<file path="config.mk">
export PLATFORM = asap7
export DESIGN_NAME = prog_seq_gen
export DESIGN_NICKNAME = d
export VERILOG_FILES = /design/src/rtl/prog_seq_gen.sv
export SDC_FILE = /design/constraint.sdc
export NUM_CORES = 1
export LEC_CHECK = 0
export BUFFER_PORTS_ARGS = -buffer_cell BUFx2_ASAP7_75t_R
export CAP_MARGIN = 20
export CORE_ASPECT_RATIO = 0.7
export CORE_UTILIZATION = 41
export CORNER = TC
export DETAILED_ROUTE_END_ITERATION = 7
export PLACE_DENSITY = 0.62
export SLEW_MARGIN = 30
export SYNTH_ARGS = -nofsm -noshare
export SYNTH_HDL_FRONTEND = slang
export SYNTH_SLANG_ARGS = --single-unit
</file>
<file path="constraint.sdc">
# times in ps, capacitances in fF
create_clock -name clk -period 265 [get_ports clk]
set_input_delay 0 -clock clk [delete_from_list [all_inputs] [get_ports clk]]
set_output_delay 0 -clock clk [all_outputs]
set_load 10 [all_outputs]
</file>
<file path="src/rtl/prog_seq_gen.sv">
// prog_seq_gen: programmable serial pattern source; emits pat_r LSB-first on Y.
// Latency: start edge -> first valid bit is 1 cycle; outputs depend on registers only.
// Backpressure: en=0 in RUN stalls idx, Y and valid; abort returns to ARMED.
//
// Ports:
//   clk, rst            clock, synchronous active-high reset
//   load/pat_i/len_i/loop_i  capture pattern, length-1 (clamped to PAT_W-1), loop mode
//   start               begin emission from ARMED
//   en                  consumer accepts Y; advances idx
//   abort               leave RUN for ARMED with no done/wrap pulse
//   Y/valid/idx         current bit, its qualifier and its index
//   st/busy/done/wrap   state code, RUN flag, one-shot end pulse, loop wrap pulse
module prog_seq_gen #(
   parameter int PAT_W = 16,
   parameter int IDX_W = 4
) (
   input  logic             clk,
   input  logic             rst,
   input  logic             load,
   input  logic [PAT_W-1:0] pat_i,
   input  logic [IDX_W-1:0] len_i,
   input  logic             loop_i,
   input  logic             start,
   input  logic             en,
   input  logic             abort,
   output logic             Y,
   output logic             valid,
   output logic [IDX_W-1:0] idx,
   output logic [1:0]       st,
   output logic             busy,
   output logic             done,
   output logic             wrap
);

   typedef enum logic [1:0] {
      S_IDLE  = 2'b00,
      S_ARMED = 2'b01,
      S_RUN   = 2'b10,
      S_DONE  = 2'b11
   } state_t;

   localparam logic [IDX_W-1:0] LEN_MAX = IDX_W'(PAT_W - 1);

   state_t           state_q, state_d;
   logic [PAT_W-1:0] pat_q, pat_d;
   logic [IDX_W-1:0] len_q, len_d;
   logic             loop_q, loop_d;
   logic [IDX_W-1:0] idx_q, idx_d;
   logic             wrap_q, wrap_d;

   logic [IDX_W-1:0] len_clamped;
   logic [PAT_W-1:0] pat_sh;

   // Lengths beyond the pattern register are clamped to its last bit.
   assign len_clamped = (len_i > LEN_MAX) ? LEN_MAX : len_i;

   // Shift instead of a variable bit-select so IDX_W may exceed clog2(PAT_W).
   assign pat_sh = pat_q >> idx_q;

   always_comb begin
      state_d = state_q;
      pat_d   = pat_q;
      len_d   = len_q;
      loop_d  = loop_q;
      idx_d   = idx_q;
      wrap_d  = 1'b0;
      case (state_q)
         S_IDLE: begin
            if (load) begin
               pat_d   = pat_i;
               len_d   = len_clamped;
               loop_d  = loop_i;
               state_d = S_ARMED;
            end
         end
         S_ARMED: begin
            // load wins over start when both are high
            if (load) begin
               pat_d  = pat_i;
               len_d  = len_clamped;
               loop_d = loop_i;
            end else if (start) begin
               idx_d   = '0;
               state_d = S_RUN;
            end
         end
         S_RUN: begin
            // abort has priority over en and suppresses done/wrap
            if (abort) begin
               idx_d   = '0;
               state_d = S_ARMED;
            end else if (en) begin
               if (idx_q == len_q) begin
                  idx_d = '0;
                  if (loop_q) begin
                     wrap_d = 1'b1;
                  end else begin
                     state_d = S_DONE;
                  end
               end else begin
                  idx_d = idx_q + 1'b1;
               end
            end
         end
         S_DONE: begin
            state_d = S_ARMED;
         end
         default: begin
            state_d = S_IDLE;
         end
      endcase
   end

   always_ff @(posedge clk) begin
      if (rst) begin
         state_q <= S_IDLE;
         pat_q   <= '0;
         len_q   <= '0;
         loop_q  <= 1'b0;
         idx_q   <= '0;
         wrap_q  <= 1'b0;
      end else begin
         state_q <= state_d;
         pat_q   <= pat_d;
         len_q   <= len_d;
         loop_q  <= loop_d;
         idx_q   <= idx_d;
         wrap_q  <= wrap_d;
      end
   end

   assign busy  = (state_q == S_RUN);
   assign valid = busy;
   assign Y     = busy & pat_sh[0];
   assign idx   = idx_q;
   assign st    = state_q;
   assign done  = (state_q == S_DONE);
   assign wrap  = wrap_q;

endmodule
</file>
<file path="asap7_excerpts/config.mk">
# Excerpt of asap7/config.mk
# A value set with ?= is a default, which the design's own settings replace.
export DONT_USE_CELLS          = *x1p*_ASAP7* *xp*_ASAP7*
export DONT_USE_CELLS          += SDF* ICG*
export PLACE_DENSITY ?= 0.60
export MIN_ROUTING_LAYER       ?= M2
export MIN_CLK_ROUTING_LAYER   ?= M4
export MAX_ROUTING_LAYER       ?= M7
</file>
<file path="asap7_excerpts/tech.lef">
# Excerpt of asap7/lef/asap7_tech_1x_201209.lef
LAYER M2
  TYPE ROUTING ;
  DIRECTION HORIZONTAL ;
  WIDTH 0.018 ;
  PITCH 0.045 0.036 ;
END M2
LAYER M3
  TYPE ROUTING ;
  DIRECTION VERTICAL ;
  PITCH 0.036 ;
  WIDTH 0.018 ;
END M3
LAYER M4
  TYPE ROUTING ;
  DIRECTION HORIZONTAL ;
  PITCH 0.048 ;
  WIDTH 0.024 ;
END M4
LAYER M5
  TYPE ROUTING ;
  DIRECTION VERTICAL ;
  PITCH 0.048 ;
  WIDTH 0.024 ;
END M5
LAYER M6
  TYPE ROUTING ;
  DIRECTION HORIZONTAL ;
  PITCH 0.064 ;
  WIDTH 0.032 ;
END M6
LAYER M7
  TYPE ROUTING ;
  DIRECTION VERTICAL ;
  PITCH 0.064 ;
  WIDTH 0.032 ;
  TYPE ROUTING ;
  DIRECTION VERTICAL ;
END M7
# Excerpt of asap7/lef/asap7sc7p5t_28_R_1x_220121a.lef
SITE asap7sc7p5t
  CLASS CORE ;
  SIZE 0.054 BY 0.270 ;
END asap7sc7p5t
</file>
<file path="asap7_excerpts/setRC.tcl">
# Excerpt of asap7/setRC.tcl
# kohm/um and fF/um, for estimates until the routed wires are extracted.
set_layer_rc -layer M2 -resistance 4.62311E-02 -capacitance 1.84542E-01
set_layer_rc -layer M3 -resistance 3.63251E-02 -capacitance 1.53955E-01
set_layer_rc -layer M4 -resistance 2.03083E-02 -capacitance 1.89434E-01
set_layer_rc -layer M5 -resistance 1.93005E-02 -capacitance 1.71593E-01
set_layer_rc -layer M6 -resistance 1.18619E-02 -capacitance 1.76146E-01
set_layer_rc -layer M7 -resistance 1.25311E-02 -capacitance 1.47030E-01
set_wire_rc -signal -resistance 3.23151E-02 -capacitance 1.73323E-01
set_wire_rc -clock -resistance 5.13971E-02 -capacitance 1.44549E-01
</file>
<file path="asap7_excerpts/cells.lib">
/* An excerpt, not the whole library; the values are those that the flow read. Cells: for some kinds
   of gate, the type with the most total area after synthesis of run 1. Some cells of the worst
   setup path after layout of run 1 are included. Delay tables are given for some arcs of that path.
   The other tables are samples, cut to their first index points. All files have the units and
   conditions of the first. Other cells, attributes and tables are omitted. */
/* asap7/lib/NLDM/asap7sc7p5t_INVBUF_RVT_TT_nldm_220122.lib.gz */
library (asap7sc7p5t_INVBUF_RVT_TT_nldm_211120) {
  delay_model : table_lookup;
  capacitive_load_unit (1,ff);
  leakage_power_unit : "1pW";
  time_unit : "1ps";
  voltage_unit : "1V";
  nom_temperature : 25;
  nom_voltage : 0.7;
  operating_conditions (PVT_0P7V_25C) {
    process : 1;
    temperature : 25;
    voltage : 0.7;
  }
  cell (BUFx6f_ASAP7_75t_R) {
    area : 0.1458;
    leakage_power () {
      value : 409.272;
    }
    pin (Y) {
      direction : output;
      function : "A";
    }
    pin (A) {
      direction : input;
      capacitance : 1.20287;
      rise_capacitance : 1.20169;
      fall_capacitance : 1.20287;
    }
  }
}
/* asap7/lib/NLDM/asap7sc7p5t_OA_RVT_TT_nldm_211120.lib.gz */
library (asap7sc7p5t_OA_RVT_TT_nldm_211120) {
  cell (OA211x2_ASAP7_75t_R) {
    area : 0.11664;
    leakage_power () {
      value : 158.446;
    }
    pin (Y) {
      direction : output;
      function : "(A1 * B * C) + (A2 * B * C)";
    }
    pin (A1) {
      direction : input;
      capacitance : 0.488092;
      rise_capacitance : 0.483123;
      fall_capacitance : 0.488092;
    }
    pin (A2) {
      direction : input;
      capacitance : 0.516908;
      rise_capacitance : 0.516651;
      fall_capacitance : 0.516908;
    }
    pin (B) {
      direction : input;
      capacitance : 0.393812;
      rise_capacitance : 0.393812;
      fall_capacitance : 0.387549;
    }
    pin (C) {
      direction : input;
      capacitance : 0.404454;
      rise_capacitance : 0.404454;
      fall_capacitance : 0.395856;
    }
  }
}
/* asap7/lib/NLDM/asap7sc7p5t_SEQ_RVT_TT_nldm_220123.lib */
library (asap7sc7p5t_SEQ_RVT_TT_nldm_220123) {
  lu_table_template (delay_template_7x7) {
    variable_1 : input_net_transition;
    variable_2 : total_output_net_capacitance;
  }
  power_lut_template (passive_power_template_7x1) {
    variable_1 : input_transition_time;
  }
  cell (DFFHQNx1_ASAP7_75t_R) {
    area : 0.2916;
    leakage_power () {
      value : 229.737;
    }
    pin (QN) {
      direction : output;
      function : "IQN";
      timing () {
        related_pin : "CLK";
        timing_sense : non_unate;
        timing_type : rising_edge;
        cell_rise (delay_template_7x7) {
          index_1 ("5, 10, 20, 40, 80, 160, 320");
          index_2 ("0.72, 1.44, 2.88, 5.76, 11.52, 23.04, 46.08");
          values ( \
            "46.8856, 51.7585, 59.6949, 73.0025, 96.6372, 142.289, 233.065", \
            "48.6113, 53.4897, 61.4278, 74.7336, 98.3684, 144.016, 234.801", \
            "51.8696, 56.7494, 64.6866, 77.9935, 101.628, 147.28, 238.056", \
            "57.2704, 62.1524, 70.0953, 83.3979, 107.046, 152.682, 243.462", \
            "64.7174, 69.5804, 77.5282, 90.8352, 114.478, 160.117, 250.894", \
            "74.8327, 79.7006, 87.6505, 100.964, 124.6, 170.263, 261.046", \
            "88.0252, 92.9301, 100.866, 114.184, 137.832, 183.475, 274.383" \
          );
        }
      }
    }
    pin (CLK) {
      direction : input;
      capacitance : 0.474736;
      rise_capacitance : 0.474467;
      fall_capacitance : 0.474736;
      internal_power () {
        when : "(!D * !QN)";
        fall_power (passive_power_template_7x1) {
          index_1 ("5, 10");
          values ( \
            "0.573837, 0.570405" \
          );
        }
      }
    }
    pin (D) {
      direction : input;
      capacitance : 0.558822;
      rise_capacitance : 0.558822;
      fall_capacitance : 0.555706;
    }
    ff (IQN,IQNN) {
      clocked_on : "CLK";
      next_state : "!D";
    }
  }
}
/* asap7/lib/NLDM/asap7sc7p5t_SIMPLE_RVT_TT_nldm_211120.lib.gz */
library (asap7sc7p5t_SIMPLE_RVT_TT_nldm_211120) {
  lu_table_template (delay_template_7x7_x1) {
    variable_1 : input_net_transition;
    variable_2 : total_output_net_capacitance;
  }
  cell (NAND2x1_ASAP7_75t_R) {
    area : 0.08748;
    leakage_power () {
      value : 91.2355;
    }
    pin (Y) {
      direction : output;
      function : "(!A) + (!B)";
      timing () {
        related_pin : "A";
        timing_sense : negative_unate;
        timing_type : combinational;
        cell_fall (delay_template_7x7_x1) {
          index_1 ("5, 10, 20, 40, 80, 160, 320");
          index_2 ("0.72, 1.44, 2.88, 5.76, 11.52, 23.04, 46.08");
          values ( \
            "7.47976, 9.5856, 13.7298, 21.9732, 38.4309, 71.3278, 137.124", \
            "8.81233, 10.9406, 15.108, 23.3538, 39.8414, 72.7334, 138.525", \
            "10.6367, 13.1409, 17.5877, 25.8649, 42.3261, 75.2554, 141.041", \
            "13.2224, 16.3091, 21.5071, 30.6774, 47.2905, 80.2345, 145.816", \
            "16.2852, 20.5129, 27.1652, 38.1793, 56.6533, 89.7456, 155.222", \
            "19.0939, 25.0875, 34.4201, 48.9438, 71.4605, 108.493, 174.931", \
            "19.7212, 28.5903, 42.0332, 62.3251, 92.2146, 137.981, 212.166" \
          );
        }
      }
    }
    pin (A) {
      direction : input;
      capacitance : 0.990183;
      rise_capacitance : 0.990183;
      fall_capacitance : 0.953971;
    }
    pin (B) {
      direction : input;
      capacitance : 0.990331;
      rise_capacitance : 0.988843;
      fall_capacitance : 0.990331;
    }
  }
}
</file>
Cells and area after synthesis of run 1, for the excerpt's cell types
{ "synth_cells_by_type": {"columns": ["cell", "n", "total_area_um2"], "rows": [
  ["DFFHQNx1", 28, 8.165],
  ["OA211x2", 26, 3.033],
  ["NAND2x1", 27, 2.362],
  ["BUFx6f", 4, 0.583],
  ["types not in the excerpt (25)", 79, 7.290],
  ["total", 164, 21.433]
]} }

Worst setup path after layout of run 1, arc by arc
Loads are pin plus wire capacitance. Wire resistance can move a delay away from a plain table lookup.
{ "layout_path_start": {"path_type": "register -> output", "launch_clock_arrival_ps": 51.4} }
{ "layout_arcs": {"columns": ["cell", "pins", "edges", "input_wire_delay_ps", "input_transition_ps", "output_load_fF", "arc_delay_ps", "t_out_ps"], "rows": [
  ["DFFHQNx1", "CLK to QN", "rise to rise", 0.0, 46.9, 1.82, 65.5, 116.9],
  ["BUFx6f", "A to Y", "rise to rise", 0.1, 28.3, 11.87, 27.5, 144.6],
  ["NAND2x1", "A to Y", "rise to fall", 2.6, 24.8, 0.63, 10.9, 158.1],
  ["OA211x2", "B to Y", "fall to fall", 0.1, 13.1, 0.63, 35.6, 193.8],
  ["OR3x1", "C to Y", "fall to fall", 0.0, 12.7, 0.64, 29.2, 223.1],
  ["AND3x1", "C to Y", "fall to fall", 0.0, 11.2, 0.57, 16.9, 240.0],
  ["AO32x1", "B1 to Y", "fall to fall", 0.0, 7.3, 1.47, 32.3, 272.4],
  ["BUFx6f", "A to Y", "fall to fall", 0.2, 17.0, 10.12, 24.8, 297.3]
]} }
{ "layout_capture": {"t_arrival_ps": 298.2, "required_ps": 265.0, "slack_ps": -33.2} }

==> results of run 1 <==
-- layout by cell type (no fill, tap or decap) --
cell type  Yosys  routed
AO21x1         6       6
NOR2x1         3       3
BUFx2          7      96
AND2x4         1       1
AOI211x1       1       1
OR3x1          5       5
OA21x2         5       5
INVx3          1       3
AOI21x1        4       4
OA211x2       26      26
XNOR2x1        3       3
INVx1         11      11
BUFx6f         4       3
BUFx3          2      11
AO32x1         1       1
OR3x2          1       1
AO21x2         1       1
AND4x1         4       4
XNOR2x2        1       1
AND2x2         5       5
AND3x1         4       4
AND4x2         1       1
OR2x2          2       2
INVx2          2       1
DFFHQNx1      28      28
OAI21x1        4       4
OR4x1          3       3
NOR2x2         1       1
NAND2x1       27      27
-- flip-flops by register name (all words and copies together), names as in the netlist --
register / cells
idx: 4
len_q: 4
pat_q: 16
st: 2
loop_q: 1
wrap: 1
-- power by group through the flow --
stage	Combinational [µW]	Clock (µW)	Sequential, µW
6_report	117	52.0	154
5_1_grt	122	56.4	155
3_5_place_dp	99.0	0	160
3_3_place_gp	97.8	0	160
2_1_floorplan	88.2	0	156
4_1_cts	113	53.1	154
-- logic make-up (layout without fill, tap and decap cells) --
family,after synthesis,after routing,synth area share (%)
AOI/OAI and AO/OA,48,48,25.2
xor gates and xnor gates,4,4,3.20
buffers and inverters,27,125,9.05
DFF,28,28,38.1
and+or+nand+nor,57,57,24.5
-- worst reg2reg max path, delay by kind of cell (launching register included) --
kind            cells  stage delay (ps)
flops               1               66
buf+inv             2               52
simple gates        3               98
compound gates      1               16
xor+xnor            1               20
-- worst paths after layout --
| kind | to | slack [ps] | depth (start not counted) |
|---|---|---|---|
| max | Y | -33 | 7 |
| min | len_q[3] | 3 | 4 |
| max reg2reg | st[0] | 0.6 | 7 |
| min reg2reg | pat_q[0] | 81 | 2 |
-- per-layer routing --
metal	wire (µm)	part of all wire (%)
M7	0	0
M4	35	8.1
M3	199	46
M2	178	41
M5	19	4.4
M6	0	0
-- layout make-up --
cell class | count | area (µm²) | share of cell area, %
flip-flops and latches | 28 | 8.16 | 27.3
inverters | 14 | 0.685 | 2.29
multi-input cells | 109 | 11.3 | 37.8
clock inverters | 1 | 0.0729 | 0.244
repair buffers | 107 | 8.18 | 27.3
clock buffers | 3 | 0.219 | 0.731
well taps | 44 | 1.28 | 4.29
-- per-stage QoR --
step / setup WS, ps / setup TNS, ps
3_5_place_dp: 15.2 / 0
2_1_floorplan: 6.63 / 0
4_1_cts: -32.7 / -35.6
5_1_grt: -42.4 / -46.0
3_3_place_gp: 17.5 / 0
6_report: -33.2 / -33.2
-- repair_timing --
action	4_1_cts	5_1_grt
endpoints found under the hold margin	25	4
pin swaps	3	0
endpoints found under the setup margin	1	2
resized for setup	4	0
hold buffers	53	4
gates cloned	0	0
setup buffers	4	2
==> results.md, run 1 <==
- DR DRC count: 0
- Critical Path Start Type: flop
- Post-route worst setup slack: -33.2 ps
- Worst Hold Launch: len_i[3]
- Via count: 1,777
- Vias in the first global route: 1,698
- Worst Tran Pin Value: 150 ps
- Final Power: 324 µW
- Post-Place Cells: 239
- Synth top area share: 38.1%
- Clk sink count: 28
- Seq pwr share: 47.7%
- WS Path Type: flop to primary output
- Final #Nets: 290
- Yosys reg bits: 28
- CP Max Fanout: 15
- Gpl congestion: 0.525
- Peak VDD IR: 4070 µV
- Slowest CP cell: DFFHQNx1
- Most numerous cell in the Yosys netlist: DFFHQNx1
- Status: finished, violations left
- PwrDens: 10,800 nW/µm²
- Hold Crit Class: input port to flop
- Die W: 10.6 µm
- # H-tree levels: 1
- CP arrival: 298 ps
- Cell taking the most area after synthesis: DFFHQNx1
- Post-synthesis cell area: 21.4 µm²
- CTS Buf Count: 3
- All-Layer GR Usage: 6.47%
- CORE AREA: 51.0 µm²
- Total Routed Length: 433 µm
- Worst setup EP type: primary output
- CP cell instances: BUFx6f -> NAND2x1 -> OA211x2 -> OR3x1 -> AND3x1 -> AO32x1 -> BUFx6f
- Clk pwr share: 16.1%
- Utilization after layout: 58.7%
- Dpl hpwl: 295 µm
- Design Area, Final: 29.9 µm²
- CTS root buf: BUFx2
- Vias per cell: 5.81
- Tmin final: 298 ps
- CTS tree: built
- Synth cell types: 29
- Critical path's most frequent cell: BUFx6f
- Worst path required time: 265 ps
- Sequential area share after synthesis: 38.1%
- RSZ-0062 raised after global routing: yes
- Yosys warning count: 1
- Final hold violation count: 0
- M3 usage: 12.3%
- Initial Util: 42.0%
- Final cell count without fillers: 306
- Mean Syn Cell Area: 0.131 µm²
- Worst Hold Margin: 3.16 ps
- Clock Skews: 6.61 ps
- Final Slew Violations: 0
- Syn_nets: 191
- Crit. Startpoint: idx[0]
- Largest net degree at the start of global routing: 43
- Wirelength per Cell: 1.42 µm
- First drt pass iteration count: 3
- DR iter-0 viols: 35
- Most used DFF post-synth: DFFHQNx1
- R2R Path Start: idx[0]
- Top Family by Delay on Critical Path: compound AO/OA/AOI/OAI gates
- First-pass GRT wire length: 732 µm
- Buf+Inv Stages, Crit Path: 2
- Max-slew headroom: 53.1%
- Gr ovfl total: 0
- Final setup violation count: 1
- Area grow syn2layout: 39.7%
- Internal power: 214 µW
- Top cells by count, synth: 28 x DFFHQNx1, 27 x NAND2x1, 26 x OA211x2, 11 x INVx1, 7 x BUFx2
- M2 Use GR: 14.9%
- Net Switching: 109 µW
- MaxCap Viol Count: 0
- Bufs on Longest Clock Path: 2
- Worst stage delay on the critical path: 66 ps
- Die Span Y: 8.05 µm
- Max Clk Rate: 3.35 GHz
- Tcrit/Tclk final: 113%
- Area contributors post-synth: DFFHQNx1 38%, OA211x2 14%, NAND2x1 11%, BUFx6f 2.7%, AO21x1 2.4%
- M4 Usage GRT: 2.20%
- Post-Syn Instances: 164
- Top Usage Layer GRT: M2
- Ant. Diodes: 0
- Fill count: 252
- Failing checks: negative setup slack
- Row cnt: 22
- Synth async-reset ratio: 0%
- Combinational power share: 36.3%
- Clock Pin Slew Worst Setup and Hold Paths: 50 ps
- Io pins: 38
- IO buf count: 37
- Layout cell share with drive strength beyond 1: 60.3%
- Worst-Skew Late Latency: 54 ps
- Net Sw Frac: 33.8%
- Leakage: 0.0273 µW
- Post-Place Cell Area: 24.9 µm²
- Post-route ant nets: 0
- Die area: 85.6 µm²
Note: power is estimated with default switching activity, not from simulation.
==> run 2: changes to the inputs <==
--- a/config.mk
+++ b/config.mk
@@ -16,3 +16,4 @@
 export SYNTH_ARGS = -nofsm -noshare
 export SYNTH_HDL_FRONTEND = slang
 export SYNTH_SLANG_ARGS = --single-unit
+export TNS_END_PERCENT = 5
==> results.md, run 2 (synthesis gave the netlist of run 1 again) <==
- Worst path required time: 265 ps (about the same)
- Die area: 85.6 µm² (unchanged)
- CP Max Fanout: 15 (unchanged)
- R2R Path Start: idx[0] (unchanged)
- Pre-CTS WS: 15.2 ps (unchanged)
- All-Layer GR Usage: 6.47% (unchanged)
- Area grow syn2layout: 38.8% (was 39.7%)
- Bufs on Longest Clock Path: 2 (unchanged)
- Combinational power share: 35.7% (was 36.3%)
- DR iter-0 viols: 28 (was 35)
- Dpl hpwl: 295 µm (unchanged)
- WS Path Type: flop to primary output (unchanged)
- Row cnt: 22 (unchanged)
- CORE AREA: 51.0 µm² (unchanged)
- Gpl congestion: 0.525 (unchanged)
- Status: finished, violations left (unchanged)
- Peak VDD IR: 4060 µV (was 4070 µV)
- Critical Path Start Type: flop (unchanged)
- Internal power: 212 µW (was 214 µW)
- Worst setup EP type: primary output (unchanged)
- DR DRC count: 0 (unchanged)
- Final cell count without fillers: 304 (was 306)
- Clk pwr share: 16.2% (was 16.1%)
- Commonest non-fill, non-tap cell in the layout: BUFx2 (unchanged)
- First drt pass iteration count: 3 (unchanged)
- Wire length on M2: 184 µm (was 178 µm)
- Max Clk Rate: 3.35 GHz (about the same)
- IO buf count: 37 (unchanged)
- Critical Path End: Y (unchanged)
- Tcrit/Tclk final: 113% (about the same)
- Layout cell share with drive strength beyond 1: 60.0% (was 60.3%)
- Total Routed Length: 432 µm (was 433 µm)
- M3 routed WL: 200 µm (was 199 µm)
- Fill count: 252 (unchanged)
- M4 Wirelength: 28 µm (was 35 µm)
- Via count: 1,777 (unchanged)
- Critical R2R Capture: st[0] (unchanged)
- Largest net degree at the start of global routing: 43 (unchanged)
- Clock Skews: 6.66 ps (was 6.61 ps)
- Failing checks: negative setup slack (unchanged)
- Hold Crit Class: input port to flop (unchanged)
- Initial Util: 42.0% (unchanged)
- Vias per cell: 5.85 (was 5.81)
- CTS tree: built (unchanged)
- Most flops, register: pat_q (unchanged)
- Final hold violation count: 0 (unchanged)
- First-pass GRT wire length: 732 µm (unchanged)
- Seq pwr share: 48.1% (was 47.7%)
- Max reg flops: 16 (unchanged)
- # H-tree levels: 1 (unchanged)
- Vias in the first global route: 1,698 (unchanged)
- Crit. Startpoint: idx[0] (unchanged)
- Net Sw Frac: 33.9% (was 33.8%)
- Post-route worst setup slack: -33.7 ps (was -33.2 ps)
- Internal reg-to-reg setup slack: -6 ps (was 0.6 ps)
- Final #Nets: 288 (was 290)
- RSZ-0062 raised after global routing: yes (unchanged)
- CTS root buf: BUFx2 (unchanged)
- Max-slew headroom: 52.0% (was 53.1%)
- Final setup violation count: 2 (was 1)
- Final Power: 321 µW (was 324 µW)
- Clk sink count: 28 (unchanged)
- CP arrival: 299 ps (was 298 ps)
- Gr ovfl total: 0 (unchanged)
- Io pins: 38 (unchanged)
- Wirelength per Cell: 1.42 µm (about the same)
- R2R cell count: 7 (unchanged)
- Design Area, Final: 29.8 µm² (was 29.9 µm²)
- MaxCap Viol Count: 0 (unchanged)
- Die Span Y: 8.05 µm (unchanged)
- PwrDens: 10,800 nW/µm² (about the same)
- CTS Buf Count: 3 (unchanged)
- Net Switching: 109 µW (about the same)
- Post-route ant nets: 0 (unchanged)
- Post-Place Cells: 239 (unchanged)
- Leakage: 0.0271 µW (was 0.0273 µW)
- Highest Signal Layer: M5 (unchanged)
- Die W: 10.6 µm (unchanged)
- Worst Tran Pin Value: 153 ps (was 150 ps)
- Most frequent cells in the layout: 96 x BUFx2, 28 x DFFHQNx1, 27 x NAND2x1, 26 x OA211x2, 11 x INVx1 (was 96 x BUFx2, 28 x DFFHQNx1, 27 x NAND2x1, 26 x OA211x2)
- Worst-Skew Late Latency: 54 ps (about the same)
- Clock Pin Slew Worst Setup and Hold Paths: 50 ps (about the same)
- Ant. Diodes: 0 (unchanged)
- Final Slew Violations: 0 (unchanged)
- Tmin final: 299 ps (was 298 ps)
- Post-Place Cell Area: 24.9 µm² (unchanged)
==> run 2: stage by stage <==
stage / hold slack (ps) / TNS [ps] / utilization (%)
after floorplan: -5.29 / 0 / -
after global placement: 17.6 / 0 / 48.8
after detailed placement: 17.9 / 0 / 48.8
after CTS: 2.06 / -35.6 / 57.8
after global routing: 0.0305 / -51.8 / 58.3
final: 3.04 / -39.2 / 58.3
==> run 2: what timing repair did <==
item / in CTS / in global routing
pin swaps: 3 / 0
hold buffers: 53 / 4
setup buffers: 4 / 0
resized for setup: 4 / 0
gates cloned: 0 / 0
hold endpoints to repair: 25 / 4
endpoints found under the setup margin: 1 / 2
==> run 2: critical path, cell delays in order (launching register included) <==
cell      delay [ps]
DFFHQNx1          65
BUFx6f            28
NAND2x1           11
OA211x2           36
OR3x1             29
AND3x1            17
AO32x1            32
BUFx6f            25
==> run 2: worst min path at each step <==
stage                   from  depth (start not counted)        to  slack (ps)
global placement         rst                          2    idx[1]          18
CTS                 pat_i[4]                          4  pat_q[4]           2
detailed placement       rst                          2    idx[1]          18
finish              len_i[3]                          4  len_q[3]           3
global route        len_i[0]                          4  len_q[0]        0.03
floorplan                rst                          1    idx[1]          -5
==> run 2: power by group through the flow <==
stage / logic (µW) / clock network (µW) / registers (µW)
2_1_floorplan: 88.2 / 0 / 156
3_3_place_gp: 97.8 / 0 / 160
3_5_place_dp: 99.0 / 0 / 160
4_1_cts: 113 / 53.1 / 154
5_1_grt: 119 / 56.4 / 155
6_report: 115 / 52.0 / 154
==> run 2: cell type report <==
cell class	count	area, µm²	share of cell area (%)
Clock inverter	1	0.0729	0.245
Timing Repair Buffer	105	8.00	26.9
Sequential cell	28	8.16	27.4
Clock buffer	3	0.219	0.735
Tap cell	44	1.28	4.31
Multi-Input combinational cell	109	11.3	38.1
Inverter	14	0.685	2.30
==> run 2: layer usage <==
layer,track usage [%],vias to the layer above
M1,-,757
M2,14.9,922
M3,12.3,77
M4,2.20,21
M5,2.25,0
M6,0,0
M7,0,-
==> run 3: changes to the inputs <==
--- a/config.mk
+++ b/config.mk
@@ -12,6 +12,7 @@
 export CORNER = TC
 export DETAILED_ROUTE_END_ITERATION = 7
 export PLACE_DENSITY = 0.62
+export SKIP_LAST_GASP = 1
 export SLEW_MARGIN = 30
 export SYNTH_ARGS = -nofsm -noshare
 export SYNTH_HDL_FRONTEND = slang
==> results.md, run 3 (synthesis gave the netlist of run 1 again) <==
- CTS Buf Count: 3 (unchanged)
- First drt pass iteration count: 3 (unchanged)
- Ant. Diodes: 0 (unchanged)
- Total Routed Length: 431 µm (was 432 µm)
- Tcrit/Tclk final: 113% (about the same)
- Die W: 10.6 µm (unchanged)
- Vias in the first global route: 1,697 (was 1,698)
- Largest net degree at the start of global routing: 43 (unchanged)
- Gpl congestion: 0.525 (unchanged)
- WS Path Type: flop to primary output (unchanged)
- Tmin final: 299 ps (about the same)
- Via count: 1,784 (was 1,777)
- DR iter-0 viols: 34 (was 28)
- Worst-Skew Late Latency: 54 ps (about the same)
- RSZ-0062 raised after global routing: yes (unchanged)
- Critical path's most frequent cell: BUFx6f (unchanged)
- Final hold violation count: 0 (unchanged)
- Layout cell share with drive strength beyond 1: 60.0% (unchanged)
- Vias per cell: 5.87 (was 5.85)
- Die area: 85.6 µm² (unchanged)
- M4 Wirelength: 27 µm (was 28 µm)
- Final #Nets: 288 (unchanged)
- Clk sink count: 28 (unchanged)
- Wire length on M2: 186 µm (was 184 µm)
- All-Layer GR Usage: 6.47% (unchanged)
- Peak VDD IR: 4050 µV (was 4060 µV)
- Critical Path Start Type: flop (unchanged)
- Initial Util: 42.0% (unchanged)
- Final Slew Violations: 0 (unchanged)
- Io pins: 38 (unchanged)
- Post-route worst setup slack: -33.8 ps (was -33.7 ps)
- MaxCap Viol Count: 0 (unchanged)
- Clock Pin Slew Worst Setup and Hold Paths: 50 ps (about the same)
- Post-route ant nets: 0 (unchanged)
- Commonest non-fill, non-tap cell in the layout: BUFx2 (unchanged)
- First-pass GRT wire length: 732 µm (unchanged)
- CP cell instances: BUFx6f -> NAND2x1 -> OA211x2 -> OR3x1 -> AND3x1 -> AO32x1 -> BUFx6f (unchanged)
- Most frequent cells in the layout: 96 x BUFx2, 28 x DFFHQNx1, 27 x NAND2x1, 26 x OA211x2, 11 x INVx1 (unchanged)
- Gr ovfl total: 0 (unchanged)
- Clock Skews: 6.61 ps (was 6.66 ps)
- Max Clk Rate: 3.35 GHz (about the same)
- Area grow syn2layout: 38.8% (unchanged)
- Dpl hpwl: 295 µm (unchanged)
- Slowest CP cell: DFFHQNx1 (unchanged)
- CP arrival: 299 ps (about the same)
- Max-slew headroom: 53.1% (was 52.0%)
- Final setup violation count: 2 (unchanged)
- Status: finished, violations left (unchanged)
- M3 routed WL: 198 µm (was 200 µm)
- CTS root buf: BUFx2 (unchanged)
- Most flops, register: pat_q (unchanged)
- Setup TNS: -42.0 ps (was -39.2 ps)
- CORE AREA: 51.0 µm² (unchanged)
- Bufs on Longest Clock Path: 2 (unchanged)
- PwrDens: 10,800 nW/µm² (about the same)
- Worst path required time: 265 ps (about the same)
- Failing checks: negative setup slack (unchanged)
- Max reg flops: 16 (unchanged)
- Worst Tran Pin Value: 150 ps (was 153 ps)
- Hold Crit Class: input port to flop (unchanged)
- CP Max Fanout: 15 (unchanged)
- Worst stage delay on the critical path: 65 ps (about the same)
- Worst setup EP type: primary output (unchanged)
- Final Power: 321 µW (about the same)
- Leakage: 0.0271 µW (about the same)
- IO buf count: 37 (unchanged)
- Row cnt: 22 (unchanged)
- # H-tree levels: 1 (unchanged)
- Die Span Y: 8.05 µm (unchanged)
- DR DRC count: 0 (unchanged)
- Wirelength per Cell: 1.42 µm (about the same)
- CTS tree: built (unchanged)
## run 3: cell counts in the layout (fill, tap and decap cells not counted)
Identical to the previous run, type by type.
## run 3: worst paths after layout
kind | start | end | slack, ps | depth (start not counted)
worst min register to register | pat_q[0] | pat_q[0] | 81 | 2
worst max-delay path | idx[0] | Y | -34 | 7
worst max register to register | idx[0] | st[0] | -8 | 7
worst min-delay path | len_i[3] | len_q[3] | 3 | 4
## run 3: repair_timing
action / 4_1_cts / 5_1_grt
gates resized for setup: 4 / 0
endpoints found under the hold margin: 25 / 4
hold buffers: 53 / 4
endpoints found under the setup margin: 1 / 2
setup buffers: 4 / 0
pin swaps: 1 / 0
## run 3: area by class of cell
| type | count | area [µm²] |
|---|---|---|
| fill | 252 | 21.2 |
| multi-input combinational | 109 | 11.3 |
| sequential | 28 | 8.16 |
| timing repair buffer | 105 | 8.00 |
| tap | 44 | 1.28 |
| inverter | 14 | 0.685 |
| clock buffer | 3 | 0.219 |
| clock inverter | 1 | 0.0729 |
## run 3: routing by layer
metal	GRT usage, %	vias up	part of all wire, %
M5	2.25	0	4.2
M7	0	-	0
M3	12.3	76	46
M1	-	757	-
M6	0	0	0
M2	14.9	930	43
M4	2.20	21	6.3
## run 3: metrics by stage
step | utilization [%] | instances | hold WS [ps] | worst slack, ps | cell area (µm²)
4_1_cts | 57.8 | 300 | 2.06 | -32.7 | 29.5
3_5_place_dp | 48.8 | 239 | 17.9 | 15.2 | 24.9
2_1_floorplan | - | 164 | -5.29 | 6.63 | 21.4
3_3_place_gp | 48.8 | 239 | 17.6 | 17.5 | 24.9
6_report | 58.3 | 304 | 3.11 | -33.8 | 29.8
5_1_grt | 58.3 | 304 | 0.0305 | -42.4 | 29.8
## run 3: where the power goes
part | internal (µW) | switching (µW)
Combinational | 56.4 | 58.2
Sequential | 142 | 12.1
Clock | 13.5 | 38.4
Total | 212 | 109
## run 3: critical path: cells and delay by family (launching register included)
family / cells / cell delay (ps)
AOI/OAI and AO/OA: 2 / 68
DFF: 1 / 65
and+or+nand+nor: 3 / 57
buffers and inverters: 2 / 52
